[src/rtl/tla_pkg.sv]
// Shared types and constants for the open/close compare-command scheduler.
package tla_pkg;

    typedef enum logic [2:0] {
        IDLE  = 3'd0,
        SETUP = 3'd1,
        FIRE  = 3'd2,
        GUARD = 3'd3,
        ACK   = 3'd4
    } state_t;

    localparam logic OP_OPEN   = 1'b0;
    localparam logic OP_CLOSE  = 1'b1;
    localparam int   SETUP_CYC = 2;
    localparam int   CNT_W     = 16;

endpackage

[src/rtl/tla_rr_arb2.sv]
// Two-input round-robin arbiter: grants one requester while enabled and
// remembers the last granted requester to break ties.
module tla_rr_arb2
    import tla_pkg::*;
(
    input  logic       clk,
    input  logic       rst,
    input  logic       en,
    input  logic [1:0] vld,
    output logic [1:0] rdy
);

    logic       ptr_r;
    logic [1:0] rdy_s;

    // On a tie the requester that was not granted last wins.
    always_comb begin
        rdy_s = 2'b00;
        if (en) begin
            case (vld)
                2'b01:   rdy_s = 2'b01;
                2'b10:   rdy_s = 2'b10;
                2'b11:   rdy_s = ptr_r ? 2'b01 : 2'b10;
                default: rdy_s = 2'b00;
            endcase
        end else begin
            rdy_s = 2'b00;
        end
    end

    // Last-granted pointer; starts at 1 so req0 wins the first tie.
    always_ff @(posedge clk or posedge rst) begin
        if (rst) begin
            ptr_r <= 1'b1;
        end else if (|(vld & rdy_s)) begin
            ptr_r <= rdy_s[1];
        end
    end

    assign rdy = rdy_s;

endmodule

[src/rtl/tla_com_sched.sv]
// Compare-command scheduler: arbitrates host/scan requests and issues a guarded
// open/close strobe. Define TLA_SCHED_ACK_EN to build the Gc_wdis echo check.
module tla_com_sched #(
    parameter int TOP0_0 = 3,
    parameter int LDD0_0 = 32,
    parameter int GUARD  = 8,
    parameter int TMO    = 1023
) (
    input  logic              Gc_clk125,
    input  logic              Gc_rst,
    input  logic              req0_vld,
    input  logic              req0_op,
    input  logic [TOP0_0-1:0] req0_wdis,
    input  logic [LDD0_0-1:0] req0_plus,
    output logic              req0_rdy,
    input  logic              req1_vld,
    input  logic              req1_op,
    input  logic [TOP0_0-1:0] req1_wdis,
    input  logic [LDD0_0-1:0] req1_plus,
    output logic              req1_rdy,
    output logic [TOP0_0-1:0] Gc_com_wdis,
    output logic [LDD0_0-1:0] Gc_com_plus,
    output logic              Gc_com_open,
    output logic              Gc_com_close,
    input  logic [TOP0_0-1:0] Gc_wdis,
    output logic              busy,
    output logic              gnt_id,
    output logic              done,
    output logic              err
);
    import tla_pkg::*;

    state_t              state_r, nxt_state_s;
    logic [CNT_W-1:0]    cnt_r, nxt_cnt_s;
    logic                op_r, nxt_op_s;
    logic [TOP0_0-1:0]   wdis_r, nxt_wdis_s;
    logic [LDD0_0-1:0]   plus_r, nxt_plus_s;
    logic                open_r, nxt_open_s;
    logic                close_r, nxt_close_s;
    logic                gnt_r, nxt_gnt_s;
    logic                done_r, nxt_done_s;
    logic                err_r, nxt_err_s;
    logic                busy_r;
    logic [1:0]          rdy_s;
    logic                xfer_s;
    logic                idle_s;

    assign idle_s = (state_r == IDLE);

    tla_rr_arb2 u_arb (
        .clk (Gc_clk125),
        .rst (Gc_rst),
        .en  (idle_s),
        .vld ({req1_vld, req0_vld}),
        .rdy (rdy_s)
    );

    assign xfer_s = |({req1_vld, req0_vld} & rdy_s);

`ifdef TLA_SCHED_ACK_EN
    logic match_r;

    // Echo compare registered once before the FSM looks at it.
    always_ff @(posedge Gc_clk125 or posedge Gc_rst) begin
        if (Gc_rst) begin
            match_r <= 1'b0;
        end else begin
            match_r <= (Gc_wdis == wdis_r);
        end
    end
`else
    logic unused_ack_s;
    assign unused_ack_s = ^{Gc_wdis, 16'(TMO)};
`endif

    // Next-state and next-output decode for the command sequence.
    always_comb begin
        nxt_state_s = state_r;
        nxt_cnt_s   = cnt_r;
        nxt_op_s    = op_r;
        nxt_wdis_s  = wdis_r;
        nxt_plus_s  = plus_r;
        nxt_gnt_s   = gnt_r;
        nxt_open_s  = 1'b0;
        nxt_close_s = 1'b0;
        nxt_done_s  = 1'b0;
        nxt_err_s   = 1'b0;
        case (state_r)
            IDLE: begin
                if (xfer_s) begin
                    nxt_state_s = SETUP;
                    nxt_cnt_s   = {CNT_W{1'b0}};
                    nxt_gnt_s   = rdy_s[1];
                    nxt_op_s    = rdy_s[1] ? req1_op   : req0_op;
                    nxt_wdis_s  = rdy_s[1] ? req1_wdis : req0_wdis;
                    nxt_plus_s  = rdy_s[1] ? req1_plus : req0_plus;
                end else begin
                    nxt_state_s = IDLE;
                end
            end
            SETUP: begin
                if (cnt_r == CNT_W'(SETUP_CYC - 1)) begin
                    nxt_state_s = FIRE;
                    nxt_cnt_s   = {CNT_W{1'b0}};
                    nxt_open_s  = (op_r == OP_OPEN);
                    nxt_close_s = (op_r == OP_CLOSE);
                end else begin
                    nxt_cnt_s   = cnt_r + CNT_W'(1);
                end
            end
            FIRE: begin
                nxt_state_s = tla_pkg::GUARD;
                nxt_cnt_s   = {CNT_W{1'b0}};
            end
            tla_pkg::GUARD: begin
                if (cnt_r == CNT_W'(GUARD - 1)) begin
                    nxt_cnt_s   = {CNT_W{1'b0}};
`ifdef TLA_SCHED_ACK_EN
                    nxt_state_s = ACK;
`else
                    nxt_state_s = IDLE;
                    nxt_done_s  = 1'b1;
`endif
                end else begin
                    nxt_cnt_s   = cnt_r + CNT_W'(1);
                end
            end
`ifdef TLA_SCHED_ACK_EN
            ACK: begin
                if (match_r) begin
                    nxt_state_s = IDLE;
                    nxt_cnt_s   = {CNT_W{1'b0}};
                    nxt_done_s  = 1'b1;
                end else if (cnt_r == CNT_W'(TMO - 1)) begin
                    nxt_state_s = IDLE;
                    nxt_cnt_s   = {CNT_W{1'b0}};
                    nxt_done_s  = 1'b1;
                    nxt_err_s   = 1'b1;
                end else begin
                    nxt_cnt_s   = cnt_r + CNT_W'(1);
                end
            end
`endif
            default: begin
                nxt_state_s = IDLE;
                nxt_cnt_s   = {CNT_W{1'b0}};
            end
        endcase
    end

    // State, latched command and registered outputs.
    always_ff @(posedge Gc_clk125 or posedge Gc_rst) begin
        if (Gc_rst) begin
            state_r <= IDLE;
            cnt_r   <= {CNT_W{1'b0}};
            op_r    <= 1'b0;
            wdis_r  <= {TOP0_0{1'b0}};
            plus_r  <= {LDD0_0{1'b0}};
            gnt_r   <= 1'b0;
            open_r  <= 1'b0;
            close_r <= 1'b0;
            done_r  <= 1'b0;
            err_r   <= 1'b0;
            busy_r  <= 1'b0;
        end else begin
            state_r <= nxt_state_s;
            cnt_r   <= nxt_cnt_s;
            op_r    <= nxt_op_s;
            wdis_r  <= nxt_wdis_s;
            plus_r  <= nxt_plus_s;
            gnt_r   <= nxt_gnt_s;
            open_r  <= nxt_open_s;
            close_r <= nxt_close_s;
            done_r  <= nxt_done_s;
            err_r   <= nxt_err_s;
            busy_r  <= (nxt_state_s != IDLE);
        end
    end

    assign req0_rdy     = rdy_s[0];
    assign req1_rdy     = rdy_s[1];
    assign Gc_com_wdis  = wdis_r;
    assign Gc_com_plus  = plus_r;
    assign Gc_com_open  = open_r;
    assign Gc_com_close = close_r;
    assign busy         = busy_r;
    assign gnt_id       = gnt_r;
    assign done         = done_r;
    assign err          = err_r;

endmodule

[config.mk]
export PLATFORM = ihp-sg13g2
export DESIGN_NAME = tla_com_sched
export DESIGN_NICKNAME = d
export VERILOG_FILES = /design/src/rtl/tla_pkg.sv /design/src/rtl/tla_rr_arb2.sv /design/src/rtl/tla_com_sched.sv
export SDC_FILE = /design/constraint.sdc
export NUM_CORES = 1
export LEC_CHECK = 0
export BUFFER_PORTS_ARGS = -buffer_cell sg13g2_buf_2
export CORE_MARGIN = 25
export CORE_UTILIZATION = 55
export DETAILED_ROUTE_END_ITERATION = 8
export GPL_TIMING_DRIVEN = 0
export PLACE_DENSITY_LB_ADDON = 0.1
export SLEW_MARGIN = 20
export SYNTH_ARGS = -nofsm -noshare
export SYNTH_HDL_FRONTEND = slang
export SYNTH_SLANG_ARGS = --single-unit
[constraint.sdc]
create_clock -name Gc_clk125 -period 4.5 [get_ports Gc_clk125]
set_input_delay 0.9 -clock Gc_clk125 [delete_from_list [all_inputs] [get_ports Gc_clk125]]
set_output_delay 0.9 -clock Gc_clk125 [all_outputs]
set_load 0.01 [all_outputs]
==> impl_metrics.env, run 1 <==
export IMPL_syn_area_sq_um=5554
export IMPL_cts_htree_levels=4
export IMPL_period_needed_ns=2.629
export IMPL_max_slew_margin=0.8976
export IMPL_core_area_sq_um=9812
export IMPL_clockPowerShare=0.249
export IMPL_p_sw_uw=355.6
export IMPL_syn_area_per_cell_sq_um=21.44
export IMPL_drc=0
export IMPL_yosysMostFrequentCell="mux2_1"
export IMPL_grt_ovfl_total=0
export IMPL_synth_seq_area_share=0.5292
export IMPL_r2r_start="state_r[1]"
export IMPL_path_class="in -> out"
export IMPL_ys_ff_latch=60
export IMPL_first_pass_iters=4
export IMPL_switching_share=0.2102
export IMPL_rsz0062_at_grt="no"
export IMPL_portBuffers=117
export IMPL_cp_max_fo=8
export IMPL_grt_usage=0.08075
export IMPL_violations="max-fanout violations"
export IMPL_fmax_mhz=380.4
export IMPL_cp_start_kind="primary input"
export IMPL_grt_pass1_wl_um=19450
export IMPL_hold_class="reg -> reg"
export IMPL_nWellTaps=0
export IMPL_initial_core_util=0.5660
export IMPL_reg2reg_slack_ns=2.92
export IMPL_rows=26
export IMPL_maxCapViolCount=0
export IMPL_cp_end_kind="output port"
export IMPL_hold_violations=0
export IMPL_ys_flop_type="dfrbpq_1"
export IMPL_drive_gt1_frac=0.3682
export IMPL_yosys_area_top_type="dfrbpq_1"
export IMPL_regArea_sq_um=2939
export IMPL_diodes=0
export IMPL_fin_skew_ns=0.003941
export IMPL_holdWs_ns=0.2589
export IMPL_num_vias=2548
export IMPL_crit_required_ns=3.60
export IMPL_cts_setup_buffers=0
export IMPL_cts_buffer_depth=2
export IMPL_stdcell_area_sq_um=7203
export IMPL_internal_power_mw=1.336
export IMPL_grt_pass1_vias=2653
export IMPL_p_comb_frac=0.196
export IMPL_cts_hold_buf=0
export IMPL_finalMaxSlewViolations=0
export IMPL_cts_sinks=60
export IMPL_peakVddDrop_uv=2473
export IMPL_r2r_end="Gc_com_plus[0]"
export IMPL_fillCellCount=450
export IMPL_post_drt_via_cell_ratio=6.052
export IMPL_multi_input_area_sq_um=2315
export IMPL_synth_top_area_frac=0.5292
export IMPL_whs_endpoint="Gc_com_open"
export IMPL_leakage_nw=213.4
export IMPL_totalWireLength_um=13100
export IMPL_placed_area_sq_um=6789
export IMPL_cts_root_buf="buf_4"
export IMPL_critPathArrivalTime_ns=1.73
export IMPL_wl_per_cell_um=31.11
export IMPL_worstSkewPairLatency_ns=0.33
export IMPL_hp_start="op_r"
export IMPL_cts_tree="done"
export IMPL_worstRegToRegCells=10
export IMPL_drv_fanout=1
export IMPL_seqPwrFrac=0.555
export IMPL_layout_nets=498
export IMPL_die_area_sq_um=22650
export IMPL_tightestPinTransition_ns=0.2567
export IMPL_fin_crit_sh=0.5842
export IMPL_postCtsResizedCells=0
export IMPL_die_h_um=150.5
export IMPL_fin_tns_setup_ns=0
export IMPL_holdPathStages=1
export IMPL_ios=122
export IMPL_ys_warn_count=1
export IMPL_grt_max_degree=17
export IMPL_synthDistinctLibCells=32
export IMPL_place_congestion=0.5491
export IMPL_power_density_nw_per_um2=234.8
export IMPL_final_antenna_net_count=0
export IMPL_synth_cells=259
export IMPL_wl_metal4_um=209
export IMPL_drt_iter0_markers=102
export IMPL_synthTopCellsByCount="72 x mux2_1, 60 x dfrbpq_1, 14 x o21ai_1, 12 x a21oi_1, 11 x inv_1"
export IMPL_dr_wl_metal3_um=5600
export IMPL_setup_viol=0
export IMPL_die_x_um=150.5
export IMPL_status="finished, violations left"
export IMPL_wl_metal2_um=7278
export IMPL_area_delta_synth_final_pct=29.70
export IMPL_clk_pin_slew_ns=0.03
export IMPL_top_layer_used="Metal5"
export IMPL_synth_fp_nets=338
export IMPL_dpl_hpwl_um=10460
export IMPL_antenna_found_initial=0
export IMPL_cts_buffers=17
export IMPL_yosys_top_cells_area="dfrbpq_1 53%, mux2_1 24%, o21ai_1 2.3%"
per-stage QoR:
| stage | setup slack (ns) | cells | power [mW] | util |
|---|---|---|---|---|
| after CTS | 1.857 | 421 | 1.702 | 0.7341 |
| final | 1.871 | 421 | 1.692 | 0.7341 |
| after detailed placement | 1.861 | 400 | 1.275 | 0.6919 |
| after global routing | 1.793 | 421 | 1.768 | 0.7341 |
| after global placement | 1.871 | 376 | 1.257 | 0.6742 |
| after floorplan | 2.286 | 259 | 1.138 | - |
final cells by class:
type / instances / share of cell area
clock buffers: 17 / 0.05441
tie cells: 1 / 0.001008
flip-flops and latches: 60 / 0.4081
plain buffers: 17 / 0.03224
clock inverters: 4 / 0.003023
multi-input cells: 170 / 0.3214
repair buffers: 141 / 0.1715
inverters: 11 / 0.008312
placed cells by master (no fill, tap or decap):
cell,n
or4_2,1
or3_1,4
nand3b_1,2
inv_1,15
nor3_2,1
a21oi_1,12
nor2_2,1
and2_1,3
tielo,1
nand2_1,5
nand4_1,10
nor3_1,5
buf_2,126
or2_1,1
buf_1,26
nor4_1,3
and4_1,2
xor2_1,2
nor2b_1,1
mux2_1,72
xnor2_1,2
a21oi_2,1
a21o_1,4
buf_4,4
nor4_2,2
buf_8,18
nor2_1,10
and3_1,2
o21ai_1,14
buf_16,1
dfrbpq_1,60
nand3_1,10
power by group through the flow:
stage | combinational, mW | clock (mW) | sequential [mW]
6_report | 0.331 | 0.421 | 0.939
5_1_grt | 0.364 | 0.455 | 0.949
4_1_cts | 0.335 | 0.429 | 0.939
3_5_place_dp | 0.331 | 0 | 0.944
3_3_place_gp | 0.316 | 0 | 0.941
2_1_floorplan | 0.187 | 0 | 0.951
state kept, by name, summed over array words and instances (netlist names):
signal / count
done: 1
Gc_com_plus: 32
gnt_id: 1
u_arb.ptr_r: 1
state_r: 2
Gc_com_wdis: 3
Gc_com_open: 1
cnt_r: 16
Gc_com_close: 1
busy: 1
op_r: 1
critical path, cell delays in order:
cell,delay (ns)
buf_2,0.08
nand2_1,0.06
nand3_1,0.05
buf_2,0.09
buf_8,0.08
buf_1,0.23
buf_8,0.14
inv_1,0.03
buf_2,0.08
layer usage:
layer	global-route usage	up-vias
Metal5	0	-
Metal4	0	2
Metal3	0.1153	52
Metal2	0.2203	1191
Metal1	-	1303
kinds of logic after synthesis:
kind of cell / synth area share
buffers and inverters: 0.05260
flip-flops: 0.5292
AND/OR/NAND/NOR: 0.1170
multiplexers: 0.2352
other: 0.001307
XOR/XNOR: 0.01045
AO/OA/AOI/OAI: 0.05423
worst max-delay path by stage:
stage,start,endpoint,slack (ns),cells past startpoint
floorplan,req1_vld,req0_rdy,2.29,6
global placement,Gc_rst,cnt_r[9],1.87,2
detailed placement,req1_vld,req0_rdy,1.86,9
CTS,req1_vld,req0_rdy,1.86,9
global route,req1_vld,req0_rdy,1.79,9
finish,req1_vld,req0_rdy,1.87,9
(Power assumes the default switching activity.)
==> inputs of run 2 (changes only) <==
- CORE_UTILIZATION: 55 -> 46
- clock period: 4.5 -> 2.2 ns (I/O delays scaled with it)
==> run 2 against run 1 <==
The flow still finishes with violations (max-fanout violations); register-to-register slack got worse by 2.3 ns; global-route usage shrank 1.0 points; cell count unchanged.
==> impl_metrics.env, run 2 (synthesized netlist as in run 1, its figures left out) <==
export IMPL_whs_endpoint="Gc_com_open"
export IMPL_p_total_mw=3.461
export IMPL_holdWs_ns=0.2629
export IMPL_r2r_start="state_r[1]"
export IMPL_first_pass_iters=4
export IMPL_pre_cts_slack_ns=0.3523
export IMPL_cts_root_buf="buf_4"
export IMPL_hp_start="op_r"
export IMPL_hold_class="reg -> reg"
export IMPL_fin_crit_sh=0.8160
export IMPL_final_cell_mix="126 x buf_2, 72 x mux2_1, 60 x dfrbpq_1"
export IMPL_largest_register_ffs=32
export IMPL_drive_gt1_frac=0.3682
export IMPL_final_common_cell="buf_2"
export IMPL_peakVddDrop_uv=6021
export IMPL_violations="max-fanout violations"
export IMPL_fin_skew_ns=0.002188
export IMPL_placed_cells_incl_taps=400
export IMPL_crit_buf_inv=7
export IMPL_rsz0062_at_grt="no"
export IMPL_final_antenna_net_count=0
export IMPL_path_class="reg -> out"
export IMPL_totalWireLength_um=13010
export IMPL_dr_wl_metal3_um=5506
export IMPL_holdPathStages=1
export IMPL_r2r_end="op_r"
export IMPL_grt_ovfl_total=0
export IMPL_fillCellCount=592
export IMPL_dpl_hpwl_um=10600
export IMPL_grt_pass1_vias=2724
export IMPL_cp_start_kind="flip-flop"
export IMPL_wl_metal2_um=7283
export IMPL_leakage_nw=325.3
export IMPL_worstRegToRegCells=10
export IMPL_cpPeakStageDelay_ns=0.19
export IMPL_max_slew_margin=0.8953
export IMPL_place_congestion=0.5916
export IMPL_area_delta_synth_final_pct=29.70
export IMPL_status="finished, violations left"
export IMPL_wl_metal4_um=210
export IMPL_cts_hold_buf=0
export IMPL_die_h_um=159.9
export IMPL_drc=0
export IMPL_post_drt_via_cell_ratio=5.945
export IMPL_core_area_sq_um=11580
export IMPL_maxCapViolCount=0
export IMPL_hold_violations=0
export IMPL_portBuffers=117
export IMPL_period_needed_ns=1.795
export IMPL_fin_ws_ns=0.4049
export IMPL_multi_input_area_sq_um=2315
export IMPL_grt_usage=0.07072
export IMPL_clk_pin_slew_ns=0.03
export IMPL_drv_fanout=1
export IMPL_finalMaxSlewViolations=0
export IMPL_worstSkewPairLatency_ns=0.33
export IMPL_setup_viol=0
export IMPL_diodes=0
export IMPL_reg2reg_slack_ns=0.62
export IMPL_crit_required_ns=1.76
export IMPL_cts_setup_buffers=0
export IMPL_layout_nets=498
export IMPL_ios=122
export IMPL_tightestPinTransition_ns=0.2626
export IMPL_cts_tree="done"
export IMPL_fin_tns_setup_ns=0
export IMPL_initial_core_util=0.4795
export IMPL_nWellTaps=0
export IMPL_cts_sinks=60
export IMPL_postCtsResizedCells=0
export IMPL_path_delay_family="buffers and inverters"
export IMPL_cts_buffer_depth=2
export IMPL_die_area_sq_um=25560
export IMPL_grt_pass1_wl_um=19940
export IMPL_cts_htree_levels=4
export IMPL_cpMaxStageDelayCell="buf_1"
export IMPL_critPathArrivalTime_ns=1.36
export IMPL_cp_end_kind="output port"
export IMPL_regArea_sq_um=2939
export IMPL_die_x_um=159.9
export IMPL_antenna_found_initial=0
export IMPL_num_vias=2503
export IMPL_fmax_mhz=557.1
export IMPL_cp_max_fo=8
export IMPL_rows=28
export IMPL_wl_per_cell_um=30.90
export IMPL_crit_chain="buf_4 > nor2_2 > nand3_1 > buf_2 > buf_8 > buf_1 > buf_8 > inv_1 > buf_2"
export IMPL_cts_buffers=17
export IMPL_stdcell_count=421
export IMPL_drt_iter0_markers=96
export IMPL_power_density_nw_per_um2=480.4
export IMPL_grt_max_degree=17
run 2: routing by layer:
metal   share of wire  GRT usage  vias up
Metal5        0.00054          0        -
Metal2           0.56     0.1807     1163
Metal4          0.016          0        2
Metal3           0.42     0.1101       31
Metal1              -          -     1307
run 2: metrics by stage:
step,cell area (sq um),utilization
after floorplan,5554,-
after global placement,6615,0.5711
after detailed placement,6789,0.5862
after CTS,7203,0.6219
after global routing,7203,0.6219
final,7203,0.6219
run 2: worst max-delay path by stage:
stage / slack, ns / endpoint / from / depth (start not counted)
floorplan: 0.50 / Gc_com_close / Gc_rst / 1
global placement: -0.007 / Gc_com_wdis[2] / Gc_rst / 2
detailed placement: 0.35 / op_r / req1_vld / 10
CTS: 0.37 / req0_rdy / state_r[1] / 9
global route: 0.27 / req0_rdy / state_r[1] / 9
finish: 0.40 / req0_rdy / state_r[1] / 9
run 2: cell type report:
class                           instances  area share
Inverter                               11    0.008312
Tie cell                                1    0.001008
Sequential cell                        60      0.4081
Multi-Input combinational cell        170      0.3214
Timing Repair Buffer                  141      0.1715
Buffer                                 17     0.03224
Clock inverter                          4    0.003023
Clock buffer                           17     0.05441
run 2: power breakdown:
group          switching [mW]  internal (mW)
clock network           0.309          0.552
registers               0.105           1.81
logic                   0.314          0.369
==> inputs of run 3 (changes only) <==
- clock period: 2.2 -> 1.5 ns (I/O delays scaled with it)
==> run 3 against run 2 <==
The run still ends with max-fanout violations unresolved; clock skew up 0.0029 ns; count of clock-buffer cells in the layout unchanged; clock power up 46%; critical path depth down 1; combinational power up 48%; hold slack worse by 0.11 ns; sequential power up 46%; setup slack worse by 0.31 ns; via count down 0.56%.
==> impl_metrics.env, run 3 (synthesized netlist as in run 1, its figures left out) <==
export IMPL_status="finished, violations left"
export IMPL_violations="max-fanout violations"
export IMPL_cp_start_kind="flip-flop"
export IMPL_dpl_hpwl_um=10490
export IMPL_first_pass_iters=4
export IMPL_worstRegToRegCells=8
export IMPL_diodes=0
export IMPL_rows=28
export IMPL_path_class="reg -> out"
export IMPL_fin_crit_sh=0.9398
export IMPL_core_area_sq_um=11580
export IMPL_final_cell_mix="126 x buf_2, 72 x mux2_1, 59 x dfrbpq_1"
export IMPL_r2r_end="cnt_r[11]"
export IMPL_drt_iter0_markers=123
export IMPL_max_slew_margin=0.8956
export IMPL_fmax_mhz=709.4
export IMPL_antenna_found_initial=0
export IMPL_cts_hold_buf=0
export IMPL_cts_buffers=17
export IMPL_stdcell_count=427
export IMPL_placed_area_sq_um=6784
export IMPL_fin_skew_ns=0.005041
export IMPL_r2r_start="state_r[0]"
export IMPL_cts_htree_levels=4
export IMPL_period_needed_ns=1.410
export IMPL_die_h_um=159.9
export IMPL_grt_max_degree=17
export IMPL_peakVddDrop_uv=8021
export IMPL_grt_pass1_vias=2565
export IMPL_cpMaxStageDelayCell="dfrbpq_2"
export IMPL_cts_root_buf="buf_4"
export IMPL_whs_endpoint="Gc_com_plus[11]"
export IMPL_hp_start="req1_plus[11]"
export IMPL_finalMaxSlewViolations=0
export IMPL_crit_chain="buf_8 > nor2_2 > nand3_1 > buf_4 > buf_16 > buf_8 > inv_2 > buf_2"
export IMPL_cp_max_fo=5
export IMPL_hold_violations=0
export IMPL_holdWs_ns=0.1567
export IMPL_layout_nets=504
export IMPL_drv_fanout=1
export IMPL_drc=0
export IMPL_setup_viol=0
export IMPL_grt_ovfl_total=0
export IMPL_die_area_sq_um=25560
export IMPL_cts_buffer_depth=2
export IMPL_grt_usage=0.06911
export IMPL_final_antenna_net_count=0
export IMPL_totalWireLength_um=12980
export IMPL_reg2reg_slack_ns=0.09
export IMPL_post_drt_via_cell_ratio=5.829
export IMPL_cpPeakStageDelay_ns=0.18
export IMPL_num_vias=2489
export IMPL_worstSkewPairLatency_ns=0.33
export IMPL_hold_class="in -> reg"
export IMPL_drive_gt1_frac=0.3770
export IMPL_grt_pass1_wl_um=19100
export IMPL_final_common_cell="buf_2"
export IMPL_crit_buf_inv=6
export IMPL_power_density_nw_per_um2=696.0
export IMPL_crit_required_ns=1.20
export IMPL_placed_cells_incl_taps=399
export IMPL_maxCapViolCount=0
export IMPL_cts_sinks=60
export IMPL_path_delay_family="buffers and inverters"
export IMPL_holdPathStages=2
export IMPL_die_x_um=159.9
export IMPL_area_delta_synth_final_pct=31.43
export IMPL_portBuffers=117
export IMPL_worst_path_stages=8
export IMPL_rsz0062_at_grt="no"
export IMPL_stdcell_area_sq_um=7299
export IMPL_leakage_nw=323.6
export IMPL_largest_register_ffs=32
export IMPL_cts_tree="done"
export IMPL_wl_per_cell_um=30.39
export IMPL_initial_core_util=0.4795
export IMPL_nWellTaps=0
export IMPL_tightestPinTransition_ns=0.2618
export IMPL_clk_pin_slew_ns=0.03
export IMPL_place_congestion=0.5892
export IMPL_ios=122
export IMPL_path_common_cell="buf_8"
export IMPL_critPathArrivalTime_ns=1.11
export IMPL_cp_end_kind="output port"
run 3: cell count changes in the layout (fill, tap and decap cells not counted), sizes merged:
cell and change:
buf +6
run 3: worst max path at each step:
stage / from / endpoint
2_1_floorplan: state_r[0] / cnt_r[13]
3_3_place_gp: Gc_rst / busy
3_5_place_dp: req1_vld / Gc_com_wdis[2]
4_1_cts: state_r[1] / req1_rdy
5_1_grt: state_r[1] / req0_rdy
6_report: state_r[1] / req0_rdy
run 3: timing repair:
item / in CTS / in global routing
pin swaps: 1 / 1
gates resized for setup: 6 / 6
cloned: 0 / 0
setup endpoints to repair: 8 / 10
setup buffers: 2 / 6
run 3: area by class of cell:
class / instances / area (sq um)
fillers: 573 / 4284
flip-flops and latches: 60 / 2941
multi-input cells: 170 / 2315
repair buffers: 148 / 1334
clock buffers: 17 / 391.9
plain buffers: 16 / 223.2
inverters: 11 / 65.32
clock inverters: 4 / 21.77
tie cells: 1 / 7.258
run 3: per-layer routing:
| layer | global-route usage | vias to the layer above | wire length, um | share of wire |
|---|---|---|---|---|
| Metal4 | 0 | 0 | 66 | 0.0051 |
| Metal2 | 0.1753 | 1151 | 7300 | 0.56 |
| Metal1 | - | 1323 | - | - |
| Metal3 | 0.1086 | 15 | 5608 | 0.43 |
| Metal5 | 0 | - | 0 | 0 |
run 3: report_power, final:
group	internal (mW)	switching (mW)	total, mW
Combinational	0.546	0.459	1.01
Clock	0.810	0.454	1.26
Sequential	2.66	0.153	2.81
run 3: stage by stage:
step	setup slack (ns)	power [mW]	util	setup TNS [ns]
global route	0.007571	5.322	0.6302	0
finish	0.09034	5.080	0.6302	0
detailed placement	-0.2035	3.829	0.5857	-1.275
floorplan	0.4607	3.410	-	0
global placement	0.1632	3.785	0.5713	0
CTS	0.002913	5.115	0.6248	0
